--- config.mk ---
export PLATFORM = ihp-sg13g2
export DESIGN_NAME = graph_node_config_writer_flat
export DESIGN_NICKNAME = d
export VERILOG_FILES = /design/src/rtl/graph_node_config_writer_pkg.sv /design/src/rtl/graph_node_config_writer_if.sv /design/src/rtl/graph_node_config_writer_edge_buffer.sv /design/src/rtl/graph_node_config_writer.sv /design/src/flat_wrapper.sv
export SDC_FILE = /design/constraint.sdc
export NUM_CORES = 1
export LEC_CHECK = 0
export ABC_AREA = 1
export BUFFER_PORTS_ARGS = -buffer_cell sg13g2_buf_1
export CAP_MARGIN = 20
export CORE_ASPECT_RATIO = 0.8
export CORE_MARGIN = 20
export CORE_UTILIZATION = 53
export CTS_CLUSTER_SIZE = 4
export DETAILED_ROUTE_END_ITERATION = 12
export MAX_ROUTING_LAYER = Metal4
export PLACE_DENSITY = 0.85
export SYNTH_ARGS = -nofsm -noshare
export SYNTH_HDL_FRONTEND = slang
export SYNTH_SLANG_ARGS = --single-unit
--- constraint.sdc ---
create_clock -name clk -period 1.95 [get_ports clk]
set_input_delay 0.2925 -clock clk [delete_from_list [all_inputs] [get_ports clk]]
set_output_delay 0.2925 -clock clk [all_outputs]
set_load 0.02 [all_outputs]
--- src/rtl/graph_node_config_writer_pkg.sv ---
// rtl/graph_node_config_writer_pkg.sv - shared widths, FSM states and slot helper for the node config writer
package graph_forge_pkg;

    localparam int NODE_ID_WIDTH = 8;
    localparam int WEIGHT_WIDTH  = 16;
    localparam int MAX_DEGREE    = 15;
    localparam int SLOTS         = 16;

    typedef enum logic [1:0] {
        IDLE    = 2'd0,
        COLLECT = 2'd1,
        COMMIT  = 2'd2
    } state_t;

    // LSB position of a slot inside a flattened per-slot bus
    function automatic int slot_lsb(input int slot, input int width);
        return slot * width;
    endfunction

endpackage

--- src/rtl/graph_node_config_writer_if.sv ---
// rtl/graph_node_config_writer_if.sv - edge-record stream between the edge-list feeder and the writer
interface graph_node_config_writer_if #(
    parameter int NODE_ID_WIDTH = graph_forge_pkg::NODE_ID_WIDTH,
    parameter int WEIGHT_WIDTH  = graph_forge_pkg::WEIGHT_WIDTH
) ();

    logic                     edge_valid;
    logic                     edge_ready;
    logic [NODE_ID_WIDTH-1:0] edge_node_id;
    logic [NODE_ID_WIDTH-1:0] edge_neighbor_id;
    logic [WEIGHT_WIDTH-1:0]  edge_weight;
    logic [NODE_ID_WIDTH-1:0] edge_partition_id;
    logic                     edge_last;

    modport master (
        output edge_valid, edge_node_id, edge_neighbor_id, edge_weight,
               edge_partition_id, edge_last,
        input  edge_ready
    );

    modport slave (
        input  edge_valid, edge_node_id, edge_neighbor_id, edge_weight,
               edge_partition_id, edge_last,
        output edge_ready
    );

endinterface

--- src/rtl/graph_node_config_writer_edge_buffer.sv ---
// rtl/graph_node_config_writer_edge_buffer.sv - per-slot neighbor id / weight register file with clear-all
module graph_edge_buffer #(
    parameter int SLOTS         = graph_forge_pkg::SLOTS,
    parameter int NODE_ID_WIDTH = graph_forge_pkg::NODE_ID_WIDTH,
    parameter int WEIGHT_WIDTH  = graph_forge_pkg::WEIGHT_WIDTH,
    parameter int IDX_WIDTH     = $clog2(SLOTS)
) (
    input  logic                             clk,
    input  logic                             rst,
    input  logic                             clr,
    input  logic                             wr_en,
    input  logic [IDX_WIDTH-1:0]             wr_idx,
    input  logic [NODE_ID_WIDTH-1:0]         wr_id,
    input  logic [WEIGHT_WIDTH-1:0]          wr_weight,
    output logic [SLOTS*NODE_ID_WIDTH-1:0]   rd_ids,
    output logic [SLOTS*WEIGHT_WIDTH-1:0]    rd_weights
);
    import graph_forge_pkg::*;

    logic [NODE_ID_WIDTH-1:0] ids     [SLOTS];
    logic [WEIGHT_WIDTH-1:0]  weights [SLOTS];

    // Clear wipes every slot; a write in the same cycle lands on top of the cleared buffer
    always_ff @(posedge clk) begin
        if (rst) begin
            for (int i = 0; i < SLOTS; i++) begin
                ids[i]     <= '0;
                weights[i] <= '0;
            end
        end else begin
            if (clr) begin
                for (int i = 0; i < SLOTS; i++) begin
                    ids[i]     <= '0;
                    weights[i] <= '0;
                end
            end
            if (wr_en) begin
                ids[wr_idx]     <= wr_id;
                weights[wr_idx] <= wr_weight;
            end
        end
    end

    for (genvar g = 0; g < SLOTS; g++) begin : g_flat
        assign rd_ids[slot_lsb(g, NODE_ID_WIDTH) +: NODE_ID_WIDTH]    = ids[g];
        assign rd_weights[slot_lsb(g, WEIGHT_WIDTH) +: WEIGHT_WIDTH]  = weights[g];
    end

endmodule

--- src/rtl/graph_node_config_writer.sv ---
// rtl/graph_node_config_writer.sv - collects per-node edge records and commits them to a graph-node cell
module graph_node_config_writer #(
    parameter int NODE_ID_WIDTH = graph_forge_pkg::NODE_ID_WIDTH,
    parameter int WEIGHT_WIDTH  = graph_forge_pkg::WEIGHT_WIDTH,
    parameter int MAX_DEGREE    = graph_forge_pkg::MAX_DEGREE,
    parameter int SLOTS         = graph_forge_pkg::SLOTS
) (
    input  logic                             clk,
    input  logic                             rst,
    graph_node_config_writer_if.slave        edge_in,
    output logic [NODE_ID_WIDTH-1:0]         cfg_node_id,
    output logic                             cfg_enable,
    output logic [3:0]                       cfg_degree,
    output logic [SLOTS*NODE_ID_WIDTH-1:0]   cfg_neighbor_ids,
    output logic [SLOTS*WEIGHT_WIDTH-1:0]    cfg_edge_weights,
    output logic [NODE_ID_WIDTH-1:0]         cfg_partition_id,
    output logic                             cfg_partition_update,
    output logic                             busy,
    output logic                             err_overflow,
    output logic                             err_node_mismatch,
    output logic [15:0]                      nodes_written
);
    import graph_forge_pkg::*;

    state_t                   state;
    logic [3:0]               count;
    logic [NODE_ID_WIDTH-1:0] node_q;
    logic [NODE_ID_WIDTH-1:0] part_q;
    logic                     ready_q;
    logic                     commit_q;

    logic       accept;
    logic       node_match;
    logic       full;
    logic       buf_clr;
    logic       buf_wr;
    logic [3:0] buf_idx;

    assign accept     = edge_in.edge_valid && ready_q;
    assign node_match = (edge_in.edge_node_id == node_q);
    assign full       = (count == 4'(MAX_DEGREE));

    // First accept of a node restarts the buffer at slot 0; later accepts append unless dropped
    always_comb begin
        buf_clr = 1'b0;
        buf_wr  = 1'b0;
        buf_idx = count;
        if (accept && state == IDLE) begin
            buf_clr = 1'b1;
            buf_wr  = 1'b1;
            buf_idx = 4'd0;
        end else if (accept && state == COLLECT && node_match && !full) begin
            buf_wr  = 1'b1;
        end
    end

    graph_edge_buffer #(
        .SLOTS         (SLOTS),
        .NODE_ID_WIDTH (NODE_ID_WIDTH),
        .WEIGHT_WIDTH  (WEIGHT_WIDTH),
        .IDX_WIDTH     (4)
    ) u_buffer (
        .clk        (clk),
        .rst        (rst),
        .clr        (buf_clr),
        .wr_en      (buf_wr),
        .wr_idx     (buf_idx),
        .wr_id      (edge_in.edge_neighbor_id),
        .wr_weight  (edge_in.edge_weight),
        .rd_ids     (cfg_neighbor_ids),
        .rd_weights (cfg_edge_weights)
    );

    // Collection FSM: the commit strobe and the one-cycle ready bubble are registered off the last accept
    always_ff @(posedge clk) begin
        if (rst) begin
            state             <= IDLE;
            count             <= 4'd0;
            node_q            <= '0;
            part_q            <= '0;
            ready_q           <= 1'b0;
            commit_q          <= 1'b0;
            err_overflow      <= 1'b0;
            err_node_mismatch <= 1'b0;
            nodes_written     <= 16'd0;
        end else begin
            ready_q  <= !(accept && edge_in.edge_last);
            commit_q <= accept && edge_in.edge_last;
            case (state)
                IDLE: begin
                    if (accept) begin
                        node_q <= edge_in.edge_node_id;
                        part_q <= edge_in.edge_partition_id;
                        count  <= 4'd1;
                        state  <= edge_in.edge_last ? COMMIT : COLLECT;
                    end
                end
                COLLECT: begin
                    if (accept) begin
                        if (!node_match) begin
                            err_node_mismatch <= 1'b1;
                        end else if (full) begin
                            err_overflow <= 1'b1;
                        end else begin
                            count <= count + 4'd1;
                        end
                        if (edge_in.edge_last) begin
                            state <= COMMIT;
                        end
                    end
                end
                COMMIT:  state <= IDLE;
                default: state <= IDLE;
            endcase
            if (accept && edge_in.edge_last && nodes_written != 16'hFFFF) begin
                nodes_written <= nodes_written + 16'd1;
            end
        end
    end

    assign edge_in.edge_ready   = ready_q;
    assign cfg_enable           = commit_q;
    assign cfg_partition_update = commit_q;
    assign cfg_degree           = count;
    assign cfg_node_id          = node_q;
    assign cfg_partition_id     = part_q;
    assign busy                 = (state != IDLE);

endmodule

--- src/flat_wrapper.sv ---
// flat-port wrapper written by rule: the top's interface ports become plain ports
module graph_node_config_writer_flat import graph_forge_pkg::*;
#(
    parameter int NODE_ID_WIDTH = graph_forge_pkg::NODE_ID_WIDTH,
    parameter int WEIGHT_WIDTH  = graph_forge_pkg::WEIGHT_WIDTH,
    parameter int MAX_DEGREE    = graph_forge_pkg::MAX_DEGREE,
    parameter int SLOTS         = graph_forge_pkg::SLOTS
)
  (clk, rst, cfg_node_id, cfg_enable, cfg_degree, cfg_neighbor_ids, cfg_edge_weights, cfg_partition_id, cfg_partition_update, busy, err_overflow, err_node_mismatch, nodes_written, edge_in_edge_valid, edge_in_edge_node_id, edge_in_edge_neighbor_id, edge_in_edge_weight, edge_in_edge_partition_id, edge_in_edge_last, edge_in_edge_ready);
  graph_node_config_writer_if #(.NODE_ID_WIDTH(NODE_ID_WIDTH), .WEIGHT_WIDTH(WEIGHT_WIDTH)) edge_in_i ();
  input  logic clk;
  input  logic rst;
  output logic [NODE_ID_WIDTH-1:0] cfg_node_id;
  output logic cfg_enable;
  output logic [3:0] cfg_degree;
  output logic [SLOTS*NODE_ID_WIDTH-1:0] cfg_neighbor_ids;
  output logic [SLOTS*WEIGHT_WIDTH-1:0] cfg_edge_weights;
  output logic [NODE_ID_WIDTH-1:0] cfg_partition_id;
  output logic cfg_partition_update;
  output logic busy;
  output logic err_overflow;
  output logic err_node_mismatch;
  output logic [15:0] nodes_written;
  input wire logic [$bits(edge_in_i.edge_valid)-1:0] edge_in_edge_valid;
  input wire logic [$bits(edge_in_i.edge_node_id)-1:0] edge_in_edge_node_id;
  input wire logic [$bits(edge_in_i.edge_neighbor_id)-1:0] edge_in_edge_neighbor_id;
  input wire logic [$bits(edge_in_i.edge_weight)-1:0] edge_in_edge_weight;
  input wire logic [$bits(edge_in_i.edge_partition_id)-1:0] edge_in_edge_partition_id;
  input wire logic [$bits(edge_in_i.edge_last)-1:0] edge_in_edge_last;
  output wire logic [$bits(edge_in_i.edge_ready)-1:0] edge_in_edge_ready;
  assign edge_in_i.edge_valid = edge_in_edge_valid;
  assign edge_in_i.edge_node_id = edge_in_edge_node_id;
  assign edge_in_i.edge_neighbor_id = edge_in_edge_neighbor_id;
  assign edge_in_i.edge_weight = edge_in_edge_weight;
  assign edge_in_i.edge_partition_id = edge_in_edge_partition_id;
  assign edge_in_i.edge_last = edge_in_edge_last;
  assign edge_in_edge_ready = edge_in_i.edge_ready;
  graph_node_config_writer #(.NODE_ID_WIDTH(NODE_ID_WIDTH), .WEIGHT_WIDTH(WEIGHT_WIDTH), .MAX_DEGREE(MAX_DEGREE), .SLOTS(SLOTS)) u_core (.clk(clk), .rst(rst), .edge_in(edge_in_i), .cfg_node_id(cfg_node_id), .cfg_enable(cfg_enable), .cfg_degree(cfg_degree), .cfg_neighbor_ids(cfg_neighbor_ids), .cfg_edge_weights(cfg_edge_weights), .cfg_partition_id(cfg_partition_id), .cfg_partition_update(cfg_partition_update), .busy(busy), .err_overflow(err_overflow), .err_node_mismatch(err_node_mismatch), .nodes_written(nodes_written));
endmodule
==> results of run 1 <==
==> worst paths after layout <==
| check | endpoint | slack, ns | from | depth (start not counted) |
|---|---|---|---|---|
| max | u_core.u_buffer.weights[12][14]$_SDFFCE_PN0P_ | 0.06 | u_core.cfg_node_id[0]$_SDFFE_PP0P_ | 12 |
| min | u_core.cfg_partition_id[0]$_SDFFE_PP0P_ | 0.05 | edge_in_edge_partition_id[0] | 3 |
| max reg2reg | u_core.u_buffer.weights[12][14]$_SDFFCE_PN0P_ | 0.06 | u_core.cfg_node_id[0]$_SDFFE_PP0P_ | 12 |
| min reg2reg | u_core.u_buffer.weights[5][14]$_SDFFCE_PN0P_ | 0.29 | u_core.u_buffer.weights[5][14]$_SDFFCE_PN0P_ | 2 |
==> routing by layer <==
layer   part of all wire  global-route usage  routed length (µm)
Metal2              0.51               0.377               46500
Metal4             0.063              0.0111                5750
Metal5                 0                   -                   0
Metal3              0.42               0.226               38500
==> power breakdown <==
group / internal [mW] / switching [mW]
combinational: 0.145 / 0.549
clock: 9.51 / 3.48
sequential: 11.3 / 0.0376
==> cell families after synthesis <==
family	count (synthesis)
AO/OA/AOI/OAI	414
XOR/XNOR	19
buffers and inverters	252
flip-flops	402
other	2
AND/OR/NAND/NOR	473
==> area by class of cell <==
type / count / area share
sequential: 402 / 0.457
clock buffer: 129 / 0.135
clock inverter: 1 / 0.000168
multi-input combinational: 906 / 0.193
inverter: 63 / 0.00850
timing repair buffer: 716 / 0.134
tie: 426 / 0.0717
==> critical path: cells and delay by family, from the launching register on <==
family	cells	cell delay (ns)
XOR/XNOR	1	0.12
flip-flops	1	0.20
buffers and inverters	4	0.50
AND/OR/NAND/NOR	5	0.67
AO/OA/AOI/OAI	2	0.25
==> through the flow <==
stage          power, mW  instances  setup TNS (ns)  setup slack, ns
6_report            25.0       2643               0           0.0592
5_1_grt             25.4       2643         -0.0151         -0.00890
4_1_cts             24.9       2636               0          0.00539
3_5_place_dp        12.0       2505           -2.94           -0.143
3_3_place_gp        12.0       2503               0          0.00359
2_1_floorplan       11.8       1986               0            0.246
==> timing repair <==
item | in CTS | in global routing
setup endpoints to repair | 5 | 66
pin swaps | 0 | 7
setup buffers | 1 | 7
resized for setup | 1 | 10
==> layout by cell type, fill, tap and decap left out, drive strengths merged, types with 9 or more instances in the layout <==
master  instances
nor3            9
inv            64
nor2           34
dfrbpq        402
buf           845
nand2          50
tielo          24
tiehi         402
nand3         369
a21oi          28
o21ai         384
xnor2          13
==> flip-flops by register name (all words and copies together) (netlist names), 2 cells and up <==
register,count
u_core.u_buffer.weights,240
u_core.state,2
u_core.cfg_degree,4
u_core.cfg_partition_id,8
u_core.u_buffer.ids,120
u_core.cfg_node_id,8
u_core.nodes_written,16
==> key figures, run 1 <==
Run status
  • Status: finished, violations left
  • Violated checks: fanout limit

Logic synthesis
  • Count leader, synth: dfrbpq_1
  • Yosys reg bits: 402
  • Top cells by count, synth: dfrbpq_1 (402), o21ai_1 (384), nand3_1 (369), buf_1 (159), inv_1 (60)
  • Syn. warnings: 1
  • Top post-synthesis cells by area: dfrbpq_1 (66%), o21ai_1 (12%), nand3_1 (11%)
  • Area share of the largest cell type after synthesis: 0.659
  • Largest family of logic cells by synthesized area: simple AND/OR/NAND/NOR gates
  • Xor-xnor portion of the synthesized cell area: 0.00923
  • Register area share after synthesis: 0.659
  • Mean Syn Cell Area: 19.1 µm²
  • Cell count after synthesis: 1562
  • Compound-cell area share of the yosys netlist: 0.126
  • Mux cell area share after synthesis: 0
  • Cell accounting for the most synthesized area: dfrbpq_1
  • Ys flop type: dfrbpq_1
  • Post-synthesis simple-gate area fraction: 0.142
  • Synth cell types: 29
  • Synthesized area: 0.0299 mm²

Critical path
  • Worst setup path class: reg2reg
  • Max incr delay on CP: 0.20 ns
  • Setup crit start kind: flop
  • CP Max Fanout: 8
  • WP data arrival: 2.16 ns
  • Worst path required time: 2.22 ns
  • CP max stage cell: dfrbpq_1
  • Critical path cell sequence: xor2_1 -> nor4_2 -> nand2_2 -> nor3_2 -> a21oi_1 -> nor2_2 -> buf_8 -> nand3_1 -> buf_4 -> buf_4 -> buf_1 -> o21ai_1
  • CP dominant cell by count: buf_4
  • Crit. End Element: flop

Detailed routing
  • First-pass DRT Iterations: 5
  • WL final: 90800 µm
  • DR vias: 16000
  • Initial DRC Count: 1229
  • Residual DRC count: 0
  • Number of routed nets with antenna violations: 0
  • Average wire per standard cell: 34.3 µm
  • Vias/cell: 6.06

GRT
  • Initial antenna violation count: 0
  • Vias in the first global route: 15600
  • Pin count of the biggest net entering global routing: 17
  • Grt total ovfl: 0
  • First-pass GRT wire length: 131000 µm
  • Gr usage total: 0.206

Die
  • Die width: 305 µm
  • Die area: 0.0771 mm²
  • # Taps: 0
  • Row Count: 55
  • IO Pins: 470
  • Initial Util: 0.542
  • Die height: 252 µm
  • Core ar.: 0.0551 mm²

Layout
  • P&R area growth vs syn: 44.3%
  • Final core utilization: 0.782
  • Finished Cell Area: 0.0431 mm²
  • Antenna diodes: 0
  • Fin nets: 2677
  • FF+latch area: 0.0197 mm²
  • Area occupied by multi-input gates: 0.00831 mm²
  • Share of layout cells above drive strength 1: 0.0935
  • Fill count: 1948

STA
  • Worst slew pin tran: 0.373 ns
  • Final hold viol count: 0
  • Final cycle utilization of the critical path: 0.970
  • Relative slew slack: 0.851
  • Tmin final: 1.89 ns
  • Max-fanout violation count: 1
  • Worst Clk Skew: 0.0157 ns
  • Max Slew Vio Count: 0
  • Count of final setup violators: 0
  • Highest clock rate: 529 MHz
  • Fin Hold WS: 0.0514 ns

Placement
  • Dpl hpwl: 65000 µm
  • RD Place Congestion: 0.782
  • Dpl cell area: 0.0371 mm²
  • PortBufs: 445

Clock network
  • Clock Sink Count: 402
  • CTS max path bufs: 3
  • Hold_buf cts: 0
  • Later-pin clock latency in the skew report: 0.42 ns
  • CTS H-tree lvls: 4
  • Clk slew on worst S/H paths: 0.02 ns
  • CTS tree: built
  • Root Driver: buf_8
  • Number of CTS-inserted buffers: 118

Flow run
  • Max cap viols: 0

Power and ir drop
  • Static leakage: 1140 nW
  • Power per cell area: 580 mW/mm²
  • Peak VDD IR: 12100 µV

Min path
  • Hold crit path type: in2reg
No activity file was read; power rests on OpenSTA's default activity.
==> inputs of run 2 (changes only) <==
--- a/config.mk
+++ b/config.mk
@@ -8,13 +8,15 @@
 export ABC_AREA = 1
 export BUFFER_PORTS_ARGS = -buffer_cell sg13g2_buf_1
 export CAP_MARGIN = 20
+export CELL_PAD_IN_SITES_DETAIL_PLACEMENT = 1
+export CELL_PAD_IN_SITES_GLOBAL_PLACEMENT = 1
 export CORE_ASPECT_RATIO = 0.8
 export CORE_MARGIN = 20
-export CORE_UTILIZATION = 53
+export CORE_UTILIZATION = 42
 export CTS_CLUSTER_SIZE = 4
 export DETAILED_ROUTE_END_ITERATION = 12
 export MAX_ROUTING_LAYER = Metal4
-export PLACE_DENSITY = 0.85
+export PLACE_DENSITY = 0.92
 export SYNTH_ARGS = -nofsm -noshare
 export SYNTH_HDL_FRONTEND = slang
 export SYNTH_SLANG_ARGS = --single-unit
==> run 2 against run 1 <==
The flow still finishes with violations (fanout limit). First-iteration DRC count decreased by 12%. Sequential cell count unchanged. Utilization fell by 16 points. Clock skew about the same. Count of clock-buffer cells in the layout unchanged. Final cell count is 0.23% higher. Clock power about the same. Register-to-register slack is essentially flat. Via count rose by 0.22%. Global-route usage fell by 1.6 points. Critical endpoint is now u_core.nodes_written[12]$_SDFFE_PP0P_. Largest cell class unchanged.
==> key figures, run 2 (synthesis gave the netlist of run 1 again) <==
Critical path
  • Worst setup path class: reg2reg
  • Max incr delay on CP: 0.21 ns
  • Crit. End Element: flop
  • CP Max Fanout: 4
  • Crit path max-delay family: simple AND/OR/NAND/NOR gates
  • Setup crit start kind: flop
  • Critical path cell sequence: nand2_2 -> nor3_2 -> nand4_1 -> nor3_2 -> nand4_1 -> buf_4 -> nor3_2 -> nand3_1 -> nand2_2 -> buf_1 -> nand2_1 -> a21oi_1
  • CP max stage cell: dfrbpq_2
  • CP dominant cell by count: nor3_2
  • WP data arrival: 2.10 ns
  • Buffer and inverter count on the worst path: 2
  • Worst path required time: 2.15 ns

Detailed routing
  • Metal4 WL post-DR: 5070 µm
  • WL final: 103000 µm
  • Initial DRC Count: 1079
  • Residual DRC count: 0
  • Metal2 WL: 56200 µm
  • Number of routed nets with antenna violations: 0
  • Vias/cell: 6.06
  • Average wire per standard cell: 38.9 µm
  • Metal3 wire len: 41800 µm
  • DR vias: 16100
  • First-pass DRT Iterations: 5

Run status
  • Violated checks: fanout limit
  • Status: finished, violations left

Layout
  • Fin nets: 2683
  • P&R area growth vs syn: 44.9%
  • Antenna diodes: 0
  • Biggest registers after layout: u_core.u_buffer.weights (240), u_core.u_buffer.ids (120), u_core.nodes_written (16)
  • Most frequent cells in the layout: buf_1 (610), tiehi (402), dfrbpq_1 (401)
  • Max FFs per register: 240
  • Fill count: 4356
  • FF+latch area: 0.0197 mm²
  • Area occupied by multi-input gates: 0.00830 mm²
  • Non-Filler Instances: 2649
  • Share of layout cells above drive strength 1: 0.102
  • Biggest register: u_core.u_buffer.weights
  • Most common cell after layout, fill and taps aside: buf_1

Clock network
  • Hold_buf cts: 0
  • Later-pin clock latency in the skew report: 0.34 ns
  • Number of CTS-inserted buffers: 118
  • CTS tree: built
  • CTS max path bufs: 3
  • Clk slew on worst S/H paths: 0.02 ns
  • Root Driver: buf_16
  • Clock Sink Count: 402
  • CTS H-tree lvls: 4

GRT
  • Gr usage total: 0.191
  • Metal3 Usage GRT: 0.199
  • Grt total ovfl: 0
  • Initial antenna violation count: 0
  • Metal4 Use GR: 0.00817
  • Gr busiest metal: Metal2
  • Pin count of the biggest net entering global routing: 17
  • Grt Metal2 use: 0.363
  • Vias in the first global route: 16200
  • First-pass GRT wire length: 145000 µm

Power and ir drop
  • Peak VDD IR: 19100 µV
  • Power per cell area: 582 mW/mm²
  • Overall Power: 25.2 mW
  • Static leakage: 1690 nW

Die
  • IO Pins: 470
  • Initial Util: 0.428
  • Core ar.: 0.0697 mm²
  • Row Count: 62
  • Die height: 279 µm
  • # Taps: 0
  • Die width: 338 µm
  • Die area: 0.0942 mm²

STA
  • Final cycle utilization of the critical path: 0.972
  • Count of final setup violators: 0
  • RSZ-0062 raised after global routing: true
  • Worst Clk Skew: 0.0155 ns
  • Tmin final: 1.90 ns
  • Final hold viol count: 0
  • Relative slew slack: 0.856
  • Fin Setup TNS: 0 ns
  • Highest clock rate: 527 MHz
  • Final worst slack: 0.0540 ns
  • Max-fanout violation count: 1
  • Fin Hold WS: 0.136 ns
  • Max Slew Vio Count: 0
  • Worst slew pin tran: 0.361 ns

Placement
  • Pre-CTS WS: -0.175 ns
  • Dpl cells: 2506
  • PortBufs: 445
  • Dpl hpwl: 73500 µm
  • RD Place Congestion: 0.729

Flow run
  • Max cap viols: 0

Min path
  • Hold crit path type: in2reg
-- run 2: changes by cell type in the layout (fill, tap and decap cells not counted), sizes merged --
cell / change
buf: +6
-- run 2: worst register-to-register path, stage by stage, from the launching register on --
cell,delay [ns]
dfrbpq_2,0.21
nand2_2,0.09
nor3_2,0.18
nand4_1,0.19
nor3_2,0.12
nand4_1,0.13
buf_4,0.12
nor3_2,0.13
nand3_1,0.17
nand2_2,0.16
buf_1,0.12
nand2_1,0.07
a21oi_1,0.08
-- run 2: area by class of cell --
| cell class | instances | share of cell area |
|---|---|---|
| timing repair buffer | 722 | 0.138 |
| clock inverter | 1 | 0.000168 |
| clock buffer | 129 | 0.135 |
| sequential | 402 | 0.455 |
| tie | 426 | 0.0714 |
| inverter | 63 | 0.00847 |
| multi-input combinational | 906 | 0.192 |
-- run 2: what timing repair did --
action / 4_1_cts / 5_1_grt
cloned: 0 / 0
pin swaps: 1 / 5
setup endpoints to repair: 53 / 82
setup buffers: 3 / 10
resized for setup: 3 / 9
-- run 2: metrics by stage --
stage / utilization / cell area, µm²
6_report: 0.620 / 43300
5_1_grt: 0.620 / 43300
4_1_cts: 0.619 / 43100
3_5_place_dp: 0.534 / 37200
3_3_place_gp: 0.534 / 37200
2_1_floorplan: - / 32900
-- run 2: final timing paths --
check / startpoint / end / slack, ns / cells after the start
setup / recovery: u_core.nodes_written[1]$_SDFFE_PP0P_ / u_core.nodes_written[12]$_SDFFE_PP0P_ / 0.05 / 12
hold / removal: edge_in_edge_partition_id[5] / u_core.cfg_partition_id[5]$_SDFFE_PP0P_ / 0.14 / 3
setup reg to reg: u_core.nodes_written[1]$_SDFFE_PP0P_ / u_core.nodes_written[12]$_SDFFE_PP0P_ / 0.05 / 12
hold reg to reg: u_core.u_buffer.weights[0][9]$_SDFFCE_PN0P_ / u_core.u_buffer.weights[0][9]$_SDFFCE_PN0P_ / 0.29 / 2
-- run 2: power breakdown --
group | total [mW] | switching (mW) | internal, mW
sequential | 11.3 | 0.0404 | 11.3
clock | 13.1 | 3.58 | 9.55
combinational | 0.716 | 0.575 | 0.140
total | 25.2 | 4.20 | 21.0
-- run 2: metal layers --
metal / vias to the layer above / part of all wire
Metal1: 7470 / -
Metal2: 7989 / 0.55
Metal3: 606 / 0.41
Metal4: 0 / 0.049
Metal5: - / 0
